<file path="src/rtl/mem_pkg.sv">
// Shared types and constants for the memory arbiter: FSM states, controller
// op encodings and client index assignments.
package mem_pkg;

  typedef enum logic [1:0] {
    IDLE  = 2'd0,
    ISSUE = 2'd1,
    WAIT  = 2'd2,
    DONE  = 2'd3
  } state_t;

  localparam logic [1:0] OP_NONE  = 2'b00;
  localparam logic [1:0] OP_READ  = 2'b01;
  localparam logic [1:0] OP_WRITE = 2'b10;

  localparam int REQ_SPART = 0;
  localparam int REQ_CPU   = 1;
  localparam int REQ_AUDIO = 2;

endpackage

</file>
<file path="src/rtl/mem_arbiter_rr_pick.sv">
// Combinational round-robin selector: first requester at or after ptr_i,
// searching upward with wrap-around.
module rr_pick #(
  parameter int N  = 3,
  parameter int IW = (N > 1) ? $clog2(N) : 1
) (
  input  logic [N-1:0]  req_i,
  input  logic [IW-1:0] ptr_i,
  output logic [N-1:0]  gnt_o,
  output logic [IW-1:0] idx_o,
  output logic          any_o
);

  always_comb begin
    gnt_o = '0;
    idx_o = '0;
    any_o = 1'b0;
    for (int off = 0; off < N; off++) begin
      if (!any_o && req_i[(int'(ptr_i) + off) % N]) begin
        any_o = 1'b1;
        idx_o = IW'((int'(ptr_i) + off) % N);
        gnt_o[(int'(ptr_i) + off) % N] = 1'b1;
      end
    end
  end

endmodule

</file>
<file path="src/rtl/mem_arbiter.sv">
// Round-robin arbiter granting the SDRAM controller word port to SPART, CPU
// and audio; sequences issue/busy/completion with an issue timeout.
module mem_arbiter
  import mem_pkg::*;
#(
  parameter int NUM_REQ = 3,
  parameter int ADDR_W  = 32,
  parameter int DATA_W  = 32,
  parameter int TIMEOUT = 15,
  localparam int IDX_W  = (NUM_REQ > 1) ? $clog2(NUM_REQ) : 1
) (
  input  logic                      clk,
  input  logic                      rst,
  input  logic [NUM_REQ-1:0]        req,
  input  logic [NUM_REQ-1:0]        we,
  input  logic [NUM_REQ*ADDR_W-1:0] addr,
  input  logic [NUM_REQ*DATA_W-1:0] wdata,
  output logic [NUM_REQ-1:0]        ack,
  output logic                      err,
  output logic [DATA_W-1:0]         rdata,
  output logic [1:0]                mc_op,
  output logic [ADDR_W-1:0]         mc_addr,
  output logic [DATA_W-1:0]         mc_wdata,
  input  logic [1:0]                mc_busy,
  input  logic [DATA_W-1:0]         mc_rdata,
  output state_t                    dbg_state,
  output logic [IDX_W-1:0]          dbg_rr_ptr
);

  // Handshake: a client holds req (with stable we/addr/wdata) until it sees its
  // one-cycle ack; req still high on the edge after ack counts as a new request.

  localparam int CNT_W = $clog2(TIMEOUT);

  state_t             state_q, state_d;
  logic [IDX_W-1:0]   rr_q, rr_d;
  logic [IDX_W-1:0]   owner_q, owner_d;
  logic               we_q, we_d;
  logic               tout_q, tout_d;
  logic [CNT_W-1:0]   cnt_q, cnt_d;
  logic [NUM_REQ-1:0] ack_q, ack_d;
  logic               err_q, err_d;
  logic [DATA_W-1:0]  rdata_q, rdata_d;
  logic [1:0]         op_q, op_d;
  logic [ADDR_W-1:0]  maddr_q, maddr_d;
  logic [DATA_W-1:0]  mwdata_q, mwdata_d;

  logic [NUM_REQ-1:0] pick_gnt;
  logic [IDX_W-1:0]   pick_idx;
  logic               pick_any;
  logic               busy;
  logic               timeout_hit;
  logic               grant;

  rr_pick #(.N(NUM_REQ), .IW(IDX_W)) u_pick (
    .req_i (req),
    .ptr_i (rr_q),
    .gnt_o (pick_gnt),
    .idx_o (pick_idx),
    .any_o (pick_any)
  );

  assign busy        = (mc_busy != 2'b00);
  assign timeout_hit = (cnt_q == CNT_W'(TIMEOUT - 1));
  // Foreign controller traffic seen in IDLE holds off a new grant.
  assign grant       = pick_any && !busy;

  always_ff @(posedge clk or posedge rst) begin
    if (rst) state_q <= IDLE;
    else     state_q <= state_d;
  end

  always_comb begin
    state_d = state_q;
    unique case (state_q)
      IDLE:    if (grant) state_d = ISSUE;
      ISSUE: begin
        if (busy)             state_d = WAIT;
        else if (timeout_hit) state_d = DONE;
      end
      WAIT:    if (!busy) state_d = DONE;
      DONE:    state_d = IDLE;
      default: state_d = IDLE;
    endcase
  end

  always_comb begin
    rr_d     = rr_q;
    owner_d  = owner_q;
    we_d     = we_q;
    tout_d   = tout_q;
    cnt_d    = cnt_q;
    ack_d    = '0;
    err_d    = 1'b0;
    rdata_d  = rdata_q;
    op_d     = op_q;
    maddr_d  = maddr_q;
    mwdata_d = mwdata_q;
    unique case (state_q)
      IDLE: begin
        op_d = OP_NONE;
        if (grant) begin
          owner_d  = pick_idx;
          we_d     = |(we & pick_gnt);
          maddr_d  = addr[int'(pick_idx)*ADDR_W +: ADDR_W];
          mwdata_d = wdata[int'(pick_idx)*DATA_W +: DATA_W];
          op_d     = (|(we & pick_gnt)) ? OP_WRITE : OP_READ;
          tout_d   = 1'b0;
          cnt_d    = '0;
        end
      end
      ISSUE: begin
        if (busy) begin
          op_d = OP_NONE;
        end else if (timeout_hit) begin
          op_d   = OP_NONE;
          tout_d = 1'b1;
        end else begin
          cnt_d = cnt_q + 1'b1;
        end
      end
      WAIT: op_d = OP_NONE;
      DONE: begin
        ack_d[owner_q] = 1'b1;
        if (tout_q) begin
          err_d   = 1'b1;
          rdata_d = '0;
        end else if (!we_q) begin
          rdata_d = mc_rdata;
        end
        rr_d = (owner_q == IDX_W'(NUM_REQ - 1)) ? '0 : owner_q + 1'b1;
      end
      default: op_d = OP_NONE;
    endcase
  end

  always_ff @(posedge clk or posedge rst) begin
    if (rst) begin
      rr_q     <= '0;
      owner_q  <= '0;
      we_q     <= 1'b0;
      tout_q   <= 1'b0;
      cnt_q    <= '0;
      ack_q    <= '0;
      err_q    <= 1'b0;
      rdata_q  <= '0;
      op_q     <= OP_NONE;
      maddr_q  <= '0;
      mwdata_q <= '0;
    end else begin
      rr_q     <= rr_d;
      owner_q  <= owner_d;
      we_q     <= we_d;
      tout_q   <= tout_d;
      cnt_q    <= cnt_d;
      ack_q    <= ack_d;
      err_q    <= err_d;
      rdata_q  <= rdata_d;
      op_q     <= op_d;
      maddr_q  <= maddr_d;
      mwdata_q <= mwdata_d;
    end
  end

  assign ack        = ack_q;
  assign err        = err_q;
  assign rdata      = rdata_q;
  assign mc_op      = op_q;
  assign mc_addr    = maddr_q;
  assign mc_wdata   = mwdata_q;
  assign dbg_state  = state_q;
  assign dbg_rr_ptr = rr_q;

endmodule

</file>
<file path="config.mk">
export PLATFORM = ihp-sg13g2
export DESIGN_NAME = mem_arbiter
export DESIGN_NICKNAME = d
export VERILOG_FILES = /design/src/rtl/mem_pkg.sv /design/src/rtl/mem_arbiter_rr_pick.sv /design/src/rtl/mem_arbiter.sv
export SDC_FILE = /design/constraint.sdc
export NUM_CORES = 1
export LEC_CHECK = 0
export ABC_AREA = 1
export BUFFER_PORTS_ARGS = -buffer_cell sg13g2_buf_2
export CAP_MARGIN = 0
export CORE_UTILIZATION = 45
export CTS_BUF_LIST = sg13g2_buf_4 sg13g2_buf_8
export CTS_CLUSTER_DIAMETER = 120
export DETAILED_ROUTE_END_ITERATION = 7
export PLACE_DENSITY = 0.87
export REMOVE_ABC_BUFFERS = 1
export SLEW_MARGIN = 25
export SYNTH_ARGS = -nofsm -noshare
export SYNTH_HDL_FRONTEND = slang
export SYNTH_SLANG_ARGS = --single-unit
</file>
<file path="constraint.sdc">
create_clock -name clk -period 3.3 [get_ports clk]
set_clock_uncertainty 0.1 [all_clocks]
set_input_delay 0.66 -clock clk [delete_from_list [all_inputs] [get_ports clk]]
set_output_delay 0.66 -clock clk [all_outputs]
set_load 0.05 [all_outputs]
</file>
==> Word level (Yosys, flattened, before mapping) <==
Cells that the tools add are included.
{ "classes": {"add_sub_neg": 4, "shifts": 2, "mux": 50, "order_cmp": 8, "reduce_logical": 21, "n_bitwise": 3, "eq_ne": 12, "div_mod_pow": 3} }
{ "ops": {"columns": ["op", "count"], "rows": [
  ["$shiftx 96x8->32", 2],
  ["$ge 32x1->1 const B", 3],
  ["$lt 32x4->1 const B", 3],
  ["$mod 32x3->32 const B", 2],
  ["$mux 32", 2],
  ["$mod 3x3->32 const B", 1],
  ["$mux 2", 12],
  ["$mux 1", 18],
  ["$mux 3", 4],
  ["$mux 4", 3],
  ["$ne 2x2->1 const B", 5],
  ["$demux 1 s2", 4],
  ["$pmux 2 s4", 1],
  ["$pmux 4 s2", 1],
  ["$reduce_and 4->1", 2],
  ["$logic_and 1x1->1", 7],
  ["$bmux 1 s2", 3],
  ["$eq 2x2->1 const B", 3],
  ["$or 3x3->3", 2],
  ["$pmux 2 s3", 1],
  ["$reduce_and 2->1", 3],
  ["$add 4x1->4 const B", 1],
  ["$eq 4x4->1 const B", 1],
  ["$reduce_bool 2->1", 2],
  ["other kinds (15)", 17]
]} }
{ "totals": {"wordCells": 115, "reg_bits": 114} }

==> Depth between registers and ports, before layout <==
Gate-level depths: netlist of the first run.
{ "logic_depth": {"ltp_word": 16, "mapped_depth": 17, "ltp_nobuf": 13} }

==> Cells and area by module <==
A second synthesis of the first run with hierarchy kept.
{ "hier_totals": {"cells_unflattened": 819, "hier_area_um2": 11459.1} }
{ "modules_own_cells": {"columns": ["module", "n_inst", "cells_per_inst", "area_per_inst_um2", "seq_area_each_um2"], "rows": [
  ["mem_arbiter", 1, 772, 11081.7, 5584.7],
  ["rr_pick", 1, 47, 377.4, 0.0]
]} }

==> Least setup slack after synthesis of the first run <==
OpenSTA, ideal clock, no wires.
{ "synth_path": {"path_type": "in2reg", "startpoint": "in req[2]", "endpoint": "reg maddr_q[26] (netlist: mc_addr[26])", "setup_ns": 0.127, "n_path_buf": 4, "setup_slack_ns": 1.527, "arrival_ns": 1.546, "required_ns": 3.073, "cell_stages": 14, "path_cell_list": "nor2b_1 > nor2_1 > nand2_2 > nand2_2 > nor2_1 > nor2_1 > buf_4 > nand2_2 > buf_8 > buf_16 > buf_8 > nand2b_1 > nand2_1 > o21ai_1"} }
{ "synth_via": {"elab_chain_cells": 12, "elab_cells_between_ends": 22, "cone_classes": "shift (1); mux (15); reduce/logical (6)"} }
{ "synth_lines": {"columns": ["item", "line", "text"], "rows": [
  ["start, declared", "mem_arbiter.sv:14", "input logic [NUM_REQ-1:0] req,"],
  ["branches (longest 12 deep; another with $shiftx 96x8->32)", null, null],
  ["end signal, assigned", "mem_arbiter.sv:160", "maddr_q <= maddr_d;"],
  ["end, declared", "mem_arbiter.sv:45", "logic [ADDR_W-1:0] maddr_q, maddr_d;"]
]} }
Parallel ways; which one is timed is not known. The select of a mux whose other input is x is not followed.
A chain may end at the register's enable or synchronous reset.

==> Worst setup path in the final report of the first run <==
{ "layout_path": {"startpoint": "in req[2]", "endpoint": "reg mwdata_q[5] (netlist: mc_wdata[5])"} }
{ "layout_via": {"elab_chain_cells": 12, "elab_cells_between_ends": 22, "cone_classes": "shift (1); mux (15); reduce/logical (6)"} }
{ "layout_lines": {"columns": ["item", "line", "text"], "rows": [
  ["branches (longest 12 deep; another with $shiftx 96x8->32)", null, null],
  ["end signal, assigned", "mem_arbiter.sv:161", "mwdata_q <= mwdata_d;"],
  ["end, declared", "mem_arbiter.sv:46", "logic [DATA_W-1:0] mwdata_q, mwdata_d;"]
]} }
Parallel ways; which one is timed is not known. The select of a mux whose other input is x is not followed.

==> flow_summary.toml, run 1 <==
[detailed_routing]
drc = 0
via_count = 7502
wirelength_um = 35500
ant_nets = 0
first_pass_iters = 5
via_per_inst = 5.56
first_iter_violations = 402
wl_per_cell_um = 26.3

[timing]
drv_fanout = 1
finalHoldViolCount = 0
setup_violations = 0
achievable-frequency_mhz = 445
min_period_over_period = 0.680
fin_crit_ns = 2.25
slew_violations = 0
max_slew_margin = 0.879
rsz0062_at_grt = "no"
setup_ws_ns = 1.05
tightestPinTransition_ns = 0.303
fin_setup_tns_ns = 0

[logic_synthesis]
ys_types = 27
syn_area_um2 = 12300
ys_seq_area_frac = 0.454
ys_warn_count = 1
synth_top_cell_by_area = "dfrbpq_1"
syn_area_per_cell_um2 = 13.7
yosys-top-cells-area = "dfrbpq_1 45%, nand2_1 9.1%, nand3_1 8.5%"
postSynthCellCount = 900
ys_ff_latch = 114
synth_top_cell_area_share = 0.454

[floorplan]
ios = 340
die_area_um2 = 40100
nWellTaps = 0
start_util = 0.459
rows = 43
die_width_um = 200
core-area_um2 = 26800
fp.dieH_um = 200

[placement]
port_buffers = 339
globalplace.congestion = 0.611
hpwlAfterDp_um = 29000
post-place-ws_ns = 0.753

[pwr]
ir_drop_uv = 8710
p_per_area_nw_per_um2 = 484
pwr-share-clk = 0.200
power.share.sequential = 0.368
p_int_mw = 4.90
fin_total_pwr_mw = 8.05
leakagePower_nw = 750
power.net_switching_mw = 3.15
combPwrFrac = 0.432
p_sw_frac = 0.391

[worst_setup_path]
end_kind = "flip-flop"
cp_max_fo = 8
cp.arrival_ns = 2.32
criticalPathCategory = "input pin to flip-flop"
start_kind = "input pin"
critPathRequiredTime_ns = 3.37

[final_layout]
area_growth_pct = 35.2
utilization = 0.621
drive_gt1_frac = 0.306
antenna_cells = 0
final_nets = 1572

[clocking]
root_buffer = "buf_8"
cts.htree.levels = 5
cts_buffers = 49
cts_tree = "built"
clk_pin_slew_worst_paths_ns = 0.02
cts_setup_buffers = 0
cts.repair.resized = 0
clk_latency_ns = 0.30
clockBufferDepth = 3
numClockSinks = 114
hold_buffers = 0

[hold_path]
hp-class = "flip-flop to flip-flop"

[flow_run]
maxCapViolCount = 0

[grt]
grt_max_degree = 17
grt_pass1_wl_um = 52700
grt_pass1_vias = 7564
grt_antenna_before_repair = 0
grt_usage = 0.115
grt_overflow_total = 0

[outcome]
failed_checks = "max-fanout violations"
status = "finished with violations"
## stage by stage
stage | hold slack, ns | instance area, um^2 | cells
5_1_grt | 0.185 | 16600 | 1350
3_5_place_dp | 0.163 | 15400 | 1287
6_report | 0.172 | 16600 | 1350
4_1_cts | 0.167 | 16600 | 1350
2_1_floorplan | 0.149 | 11500 | 838
3_3_place_gp | 0.157 | 15400 | 1287
## layout make-up
class                   count  area [um^2]
clock buffers              49         1160
clock inverters            14         76.2
fillers                  1429        10100
inverters                  90          504
multi-input cells         634         5430
flip-flops and latches    114         5580
repair buffers            449         3880
## state kept, by name, indices dropped and copies added (netlist names)
| signal | flops |
|---|---|
| cnt_q | 4 |
| dbg_state | 2 |
| err | 1 |
| mc_wdata | 32 |
| tout_q | 1 |
| dbg_rr_ptr | 2 |
| we_q | 1 |
| rdata | 32 |
| owner_q | 2 |
| ack | 3 |
| mc_addr | 32 |
| mc_op | 2 |
## synthesized netlist by cell type, drive strengths merged
cell type	number
nor4	1
nor2	86
nand4	2
nand2b	64
nor2b	59
xor2	1
a21oi	68
dfrbpq	114
buf	62
o21ai	65
nand2	160
nor3	9
a21o	2
nand3	115
xnor2	2
inv	90
## placed cells by master (no fill, tap or decap), drive strengths merged, types with 2 or more instances in the layout
cell type	Yosys	layout
buf	62	498
nand2	160	160
nand3	115	115
dfrbpq	114	114
inv	90	104
nor2	86	86
a21oi	68	68
o21ai	65	65
nand2b	64	64
nor2b	59	59
nor3	9	9
nand4	2	2
xnor2	2	2
a21o	2	2
## power groups by stage
stage | clock (mW) | sequential (mW) | combinational, mW
after floorplan | 0 | 3.89 | 1.45
after global placement | 0 | 2.95 | 3.40
after detailed placement | 0 | 2.97 | 3.46
after CTS | 1.62 | 2.96 | 3.48
after global routing | 1.70 | 3.00 | 3.77
final | 1.61 | 2.96 | 3.48
## cell families after synthesis
kind of cell / Yosys count / synth area share
compound gates: 135 / 0.101
xor+xnor: 3 / 0.00354
buf+inv: 152 / 0.104
flops: 114 / 0.454
simple gates: 496 / 0.337
## path summary, 6_finish.rpt
kind,start,to,slack [ns],cells after the start
max in group asynchronous,rst,mc_wdata[25],1.76,5
min reg2reg,owner_q[0],ack[2],0.17,1
min in group asynchronous,rst,rdata[16],0.60,2
min,owner_q[0],ack[2],0.17,1
max reg2reg,dbg_rr_ptr[1],mc_wdata[5],1.12,14
max,req[2],mc_wdata[5],1.05,15
## critical path, stage by stage
cell and delay, ns:
buf_2 0.08, nor2b_1 0.09, nor2_1 0.09, nand2_2 0.08, nand2_2 0.05, nor2_1 0.04, nor2_1 0.23, buf_1 0.22
buf_1 0.17, buf_1 0.18, buf_1 0.17, nand3_1 0.09, nand2_1 0.05, nand2_1 0.05, a21oi_1 0.07
## routing by layer
metal,vias to the layer above,track usage,routed length (um)
Metal5,-,0,20
Metal4,2,0.00353,1650
Metal3,232,0.174,14600
Metal2,3422,0.297,19200
Metal1,3846,-,-
Note: power is estimated with default switching activity, not from simulation.
==> run 2: changes to the inputs <==
clock period = 2.09 ns   (was 3.3 ns; I/O delays follow)
==> run 2 against run 1 <==
Power rose by 63%. Critical endpoint is now mc_addr[8]. Clock power rose by 58%. First-iteration DRC count rose by 25%. The flow still finishes with violations (max-fanout violations). Via count rose by 3.9%. Count of clock-buffer cells in the layout did not move. Highest routed layer unchanged. Register-to-register slack got worse by 0.86 ns. Sequential power rose by 59%. Non-clock buffer count rose by 42.
==> flow_summary.toml, run 2 (synthesis gave the netlist of run 1 again) <==
[floorplan]
ios = 340
fp.dieH_um = 200
rows = 43
nWellTaps = 0
core-area_um2 = 26800
die_width_um = 200
start_util = 0.459
die_area_um2 = 40100

[final_layout]
layout_common_cells = "351 x buf_2, 155 x nand2_1, 132 x buf_1"
fillers = 1379
final_nets = 1614
utilization = 0.638
antenna_cells = 0
final_common_cell = "buf_2"
drive_gt1_frac = 0.312
area_growth_pct = 38.8

[detailed_routing]
first_pass_iters = 5
drc = 0
via_per_inst = 5.60
wl_metal3_um = 15500
wl_metal2_um = 19600
via_count = 7797
first_iter_violations = 501
ant_nets = 0
wl_per_cell_um = 26.4
wirelength_um = 36800
wl_metal4_um = 1670

[worst_setup_path]
cp_max_fo = 8
crit_family = "simple AND/OR/NAND/NOR gates"
crit_path_max_incr_delay_ns = 0.23
cp_cell_sequence = "xnor2_1, nand2_1, nand2_2, nor2_2, nand3_1, nand2_2, buf_8, buf_2, buf_1, buf_1, nand2b_1, nand3_1, a21oi_1"
end_kind = "flip-flop"
cp.arrival_ns = 1.90
start_kind = "flip-flop"
crit_buf_inv = 4
criticalPathCategory = "flip-flop to flip-flop"
cpMaxStageDelayCell = "dfrbpq_2"
critPathRequiredTime_ns = 2.17

[timing]
achievable-frequency_mhz = 547
min_period_over_period = 0.874
setup_ws_ns = 0.262
slew_violations = 0
fin_crit_ns = 1.83
tightestPinTransition_ns = 0.261
rsz0062_at_grt = "no"
drv_fanout = 1
fin_setup_tns_ns = 0
setup_violations = 0
finalHoldViolCount = 0
max_slew_margin = 0.896

[outcome]
status = "finished with violations"
failed_checks = "max-fanout violations"

[clocking]
cts.htree.levels = 5
numClockSinks = 114
hold_buffers = 0
clockBufferDepth = 3
clk_pin_slew_worst_paths_ns = 0.02
root_buffer = "buf_8"
cts_tree = "built"
clk_latency_ns = 0.30
cts_buffers = 49

[pwr]
ir_drop_uv = 12800
p_per_area_nw_per_um2 = 769
leakagePower_nw = 736
fin_total_pwr_mw = 13.1

[placement]
port_buffers = 339
globalplace.congestion = 0.592
post-place-ws_ns = -0.0492
hpwlAfterDp_um = 29800

[grt]
grt_pass1_wl_um = 54300
grt_pass1_vias = 7919
grt_usage = 0.119
grt_overflow_total = 0
grt_max_degree = 17
grt_antenna_before_repair = 0

[flow_run]
maxCapViolCount = 0

[hold_path]
hp-class = "input pin to flip-flop"
run 2: changes by cell type in the layout (fill, tap and decap cells not counted), sizes merged:
cell / before / now
buf: 498 / 540
run 2: worst paths after layout:
path / from / to / slack (ns) / cells after the start
setup / recovery: dbg_rr_ptr[0] / mc_addr[8] / 0.26 / 13
max in group asynchronous: rst / err / 0.95 / 4
setup reg to reg: dbg_rr_ptr[0] / mc_addr[8] / 0.26 / 13
hold / removal: mc_busy[0] / dbg_state[0] / 0.16 / 2
hold reg to reg: owner_q[0] / ack[2] / 0.17 / 1
min in group asynchronous: rst / mc_addr[18] / 0.40 / 2
run 2: repair_timing:
item                                    4_1_cts  5_1_grt
endpoints found under the setup margin        0       18
setup buffers                                 0        0
gates resized for setup                       0        3
run 2: cell type report:
class | instances | area [um^2] | share of cell area
Clock buffer | 49 | 1160 | 0.0677
Inverter | 90 | 504 | 0.0296
Clock inverter | 14 | 76.2 | 0.00447
Sequential cell | 114 | 5590 | 0.327
Timing Repair Buffer | 491 | 4310 | 0.253
Multi-Input combinational cell | 634 | 5430 | 0.318
run 2: layer usage:
layer	GRT usage	up-vias	share of wire
Metal4	0.00442	2	0.045
Metal2	0.305	3610	0.53
Metal5	0	-	0.000082
Metal3	0.180	260	0.42
Metal1	-	3925	-
run 2: power breakdown:
| group | total (mW) | internal, mW | switching [mW] |
|---|---|---|---|
| clock | 2.54 | 1.73 | 0.812 |
| sequential | 4.70 | 4.32 | 0.378 |
| combinational | 5.87 | 1.96 | 3.92 |
| total | 13.1 | 8.01 | 5.11 |
run 2: metrics by stage:
step | instance area [um^2] | hold slack [ns] | cells
after floorplan | 11500 | 0.149 | 838
after global placement | 15800 | 0.159 | 1327
after detailed placement | 15800 | 0.160 | 1329
after CTS | 17100 | 0.148 | 1392
after global routing | 17100 | 0.135 | 1392
final | 17100 | 0.163 | 1392
==> run 3: changes to the inputs <==
CORE_UTILIZATION = 50   (was 45)
CTS_BUF_LIST = sg13g2_buf_2 sg13g2_buf_4 sg13g2_buf_8   (was sg13g2_buf_4 sg13g2_buf_8)
PLACE_DENSITY = 0.94   (was 0.87)
==> run 3 against run 2 <==
The run still ends with max-fanout violations unresolved. Design area shrank 1.6%. Count of clock-buffer cells in the layout unchanged. Setup slack worse by 0.10 ns. Global-route usage rose by 1.0 points. Cell count shrank 1.9%. Sequential cell count stayed put. Register-to-register slack got worse by 0.10 ns. Power decreased by 1.5%. Routed wire length is 0.90% lower. Largest power group unchanged.
==> flow_summary.toml, run 3 (synthesis gave the netlist of run 1 again) <==
[outcome]
status = "finished with violations"
failed_checks = "max-fanout violations"

[grt]
grt_pass1_wl_um = 54800
grt_pass1_vias = 7784
grt_usage = 0.129
grt_max_degree = 17
grt_antenna_before_repair = 0
grt_overflow_total = 0

[detailed_routing]
via_count = 7778
first_pass_iters = 4
first_iter_violations = 445
via_per_inst = 5.70
drc = 0
wirelength_um = 36400
wl_per_cell_um = 26.7
ant_nets = 0

[timing]
min_period_over_period = 0.923
finalHoldViolCount = 0
rsz0062_at_grt = "no"
setup_violations = 0
achievable-frequency_mhz = 519
fin_setup_tns_ns = 0
fin_crit_ns = 1.93
hold_slack_ns = 0.169
max_slew_margin = 0.875
drv_fanout = 1
slew_violations = 0
tightestPinTransition_ns = 0.313

[floorplan]
core-area_um2 = 24300
rows = 41
die_width_um = 192
start_util = 0.507
nWellTaps = 0
die_area_um2 = 36800
ios = 340
fp.dieH_um = 192

[placement]
port_buffers = 339
hpwlAfterDp_um = 29600
globalplace.congestion = 0.610

[worst_setup_path]
end_kind = "flip-flop"
cp_max_fo = 8
rr_startpoint = "dbg_rr_ptr[0]"
cpMaxStageDelayCell = "dfrbpq_1"
r2r_end = "mc_wdata[24]"
crit_path_max_incr_delay_ns = 0.28
path_common_cell = "nand2_1"
cp.arrival_ns = 1.99
start_kind = "flip-flop"
criticalPathCategory = "flip-flop to flip-flop"
reg2reg_slack_ns = 0.16
reg2regPathDepth = 13
cp_cell_sequence = "xnor2_1, nand2_1, nand2_2, nand2_2, nor2_1, nor2_1, buf_2, buf_1, buf_1, nand3_1, nand2_1, nand2_1, a21oi_1"
critPathRequiredTime_ns = 2.15

[pwr]
power.net_switching_mw = 5.10
power.share.sequential = 0.363
p_per_area_nw_per_um2 = 770
ir_drop_uv = 11200
p_sw_frac = 0.394
pwr-share-clk = 0.198
leakagePower_nw = 605
combPwrFrac = 0.439
p_int_mw = 7.83

[final_layout]
area_growth_pct = 36.5
final_nets = 1587
multi_input_area_um2 = 5430
fillers = 1130
final_common_cell = "buf_2"
seq_area_um2 = 5580
antenna_cells = 0
layout_common_cells = "353 x buf_2, 155 x nand2_1, 115 x nand3_1"
drive_gt1_frac = 0.314

[hold_path]
holdPathStages = 2
min_to = "dbg_state[0]"
hold_start = "mc_busy[0]"
hp-class = "input pin to flip-flop"

[clocking]
clk_pin_slew_worst_paths_ns = 0.02
cts_buffers = 49
clockBufferDepth = 3
root_buffer = "buf_8"
numClockSinks = 114
cts.htree.levels = 5
clk_latency_ns = 0.30
cts_tree = "built"

[flow_run]
maxCapViolCount = 0
run 3: cell type report:
type                            count  area share
Sequential cell                   114       0.333
Multi-Input combinational cell    634       0.323
Timing Repair Buffer              464       0.241
Clock buffer                       49      0.0688
Inverter                           90      0.0300
Clock inverter                     14     0.00454
run 3: worst max path at each step:
stage                              from      endpoint  cells after the start
after detailed placement         req[0]  mc_wdata[25]                     13
after CTS                 dbg_rr_ptr[0]  mc_wdata[24]                     12
after global placement           req[1]    mc_addr[2]                     12
after floorplan           dbg_rr_ptr[1]   mc_addr[19]                      9
final                     dbg_rr_ptr[0]  mc_wdata[24]                     13
after global routing      dbg_rr_ptr[0]  mc_wdata[24]                     15
run 3: power groups by stage:
| stage | Combinational, mW | Clock [mW] | Sequential [mW] |
|---|---|---|---|
| 3_5_place_dp | 5.59 | 0 | 4.69 |
| 5_1_grt | 6.15 | 2.67 | 4.76 |
| 3_3_place_gp | 5.45 | 0 | 4.66 |
| 4_1_cts | 5.64 | 2.56 | 4.69 |
| 2_1_floorplan | 2.30 | 0 | 6.15 |
| 6_report | 5.68 | 2.56 | 4.69 |
run 3: critical path, delay by kind of cell (launching register included):
family | cells | cell delay [ns]
simple gates | 8 | 0.62
compound gates | 1 | 0.11
xor+xnor | 1 | 0.20
flops | 1 | 0.28
buf+inv | 3 | 0.47
run 3: stage by stage:
| step | power, mW | cell area, um^2 | utilization | worst slack [ns] | instances |
|---|---|---|---|---|---|
| detailed placement | 10.3 | 15500 | 0.641 | 0.120 | 1301 |
| global route | 13.6 | 16800 | 0.692 | 0.0230 | 1365 |
| finish | 12.9 | 16800 | 0.692 | 0.162 | 1365 |
| global placement | 10.1 | 15500 | 0.641 | 0.245 | 1301 |
| floorplan | 8.45 | 11500 | - | -2.18 | 838 |
| CTS | 12.9 | 16800 | 0.692 | 0.165 | 1364 |
run 3: per-layer routing:
layer | wire (um) | GRT usage | vias to the layer above
Metal5 | 2 | 0 | -
Metal4 | 2200 | 0.00970 | 2
Metal3 | 14800 | 0.190 | 334
Metal2 | 19400 | 0.335 | 3568
Metal1 | - | - | 3874
run 3: what timing repair did:
item | CTS | global route
endpoints found under the hold margin | 0 | 0
hold buffers | 0 | 0
setup buffers | 0 | 1
setup endpoints to repair | 0 | 1
resized for setup | 0 | 1
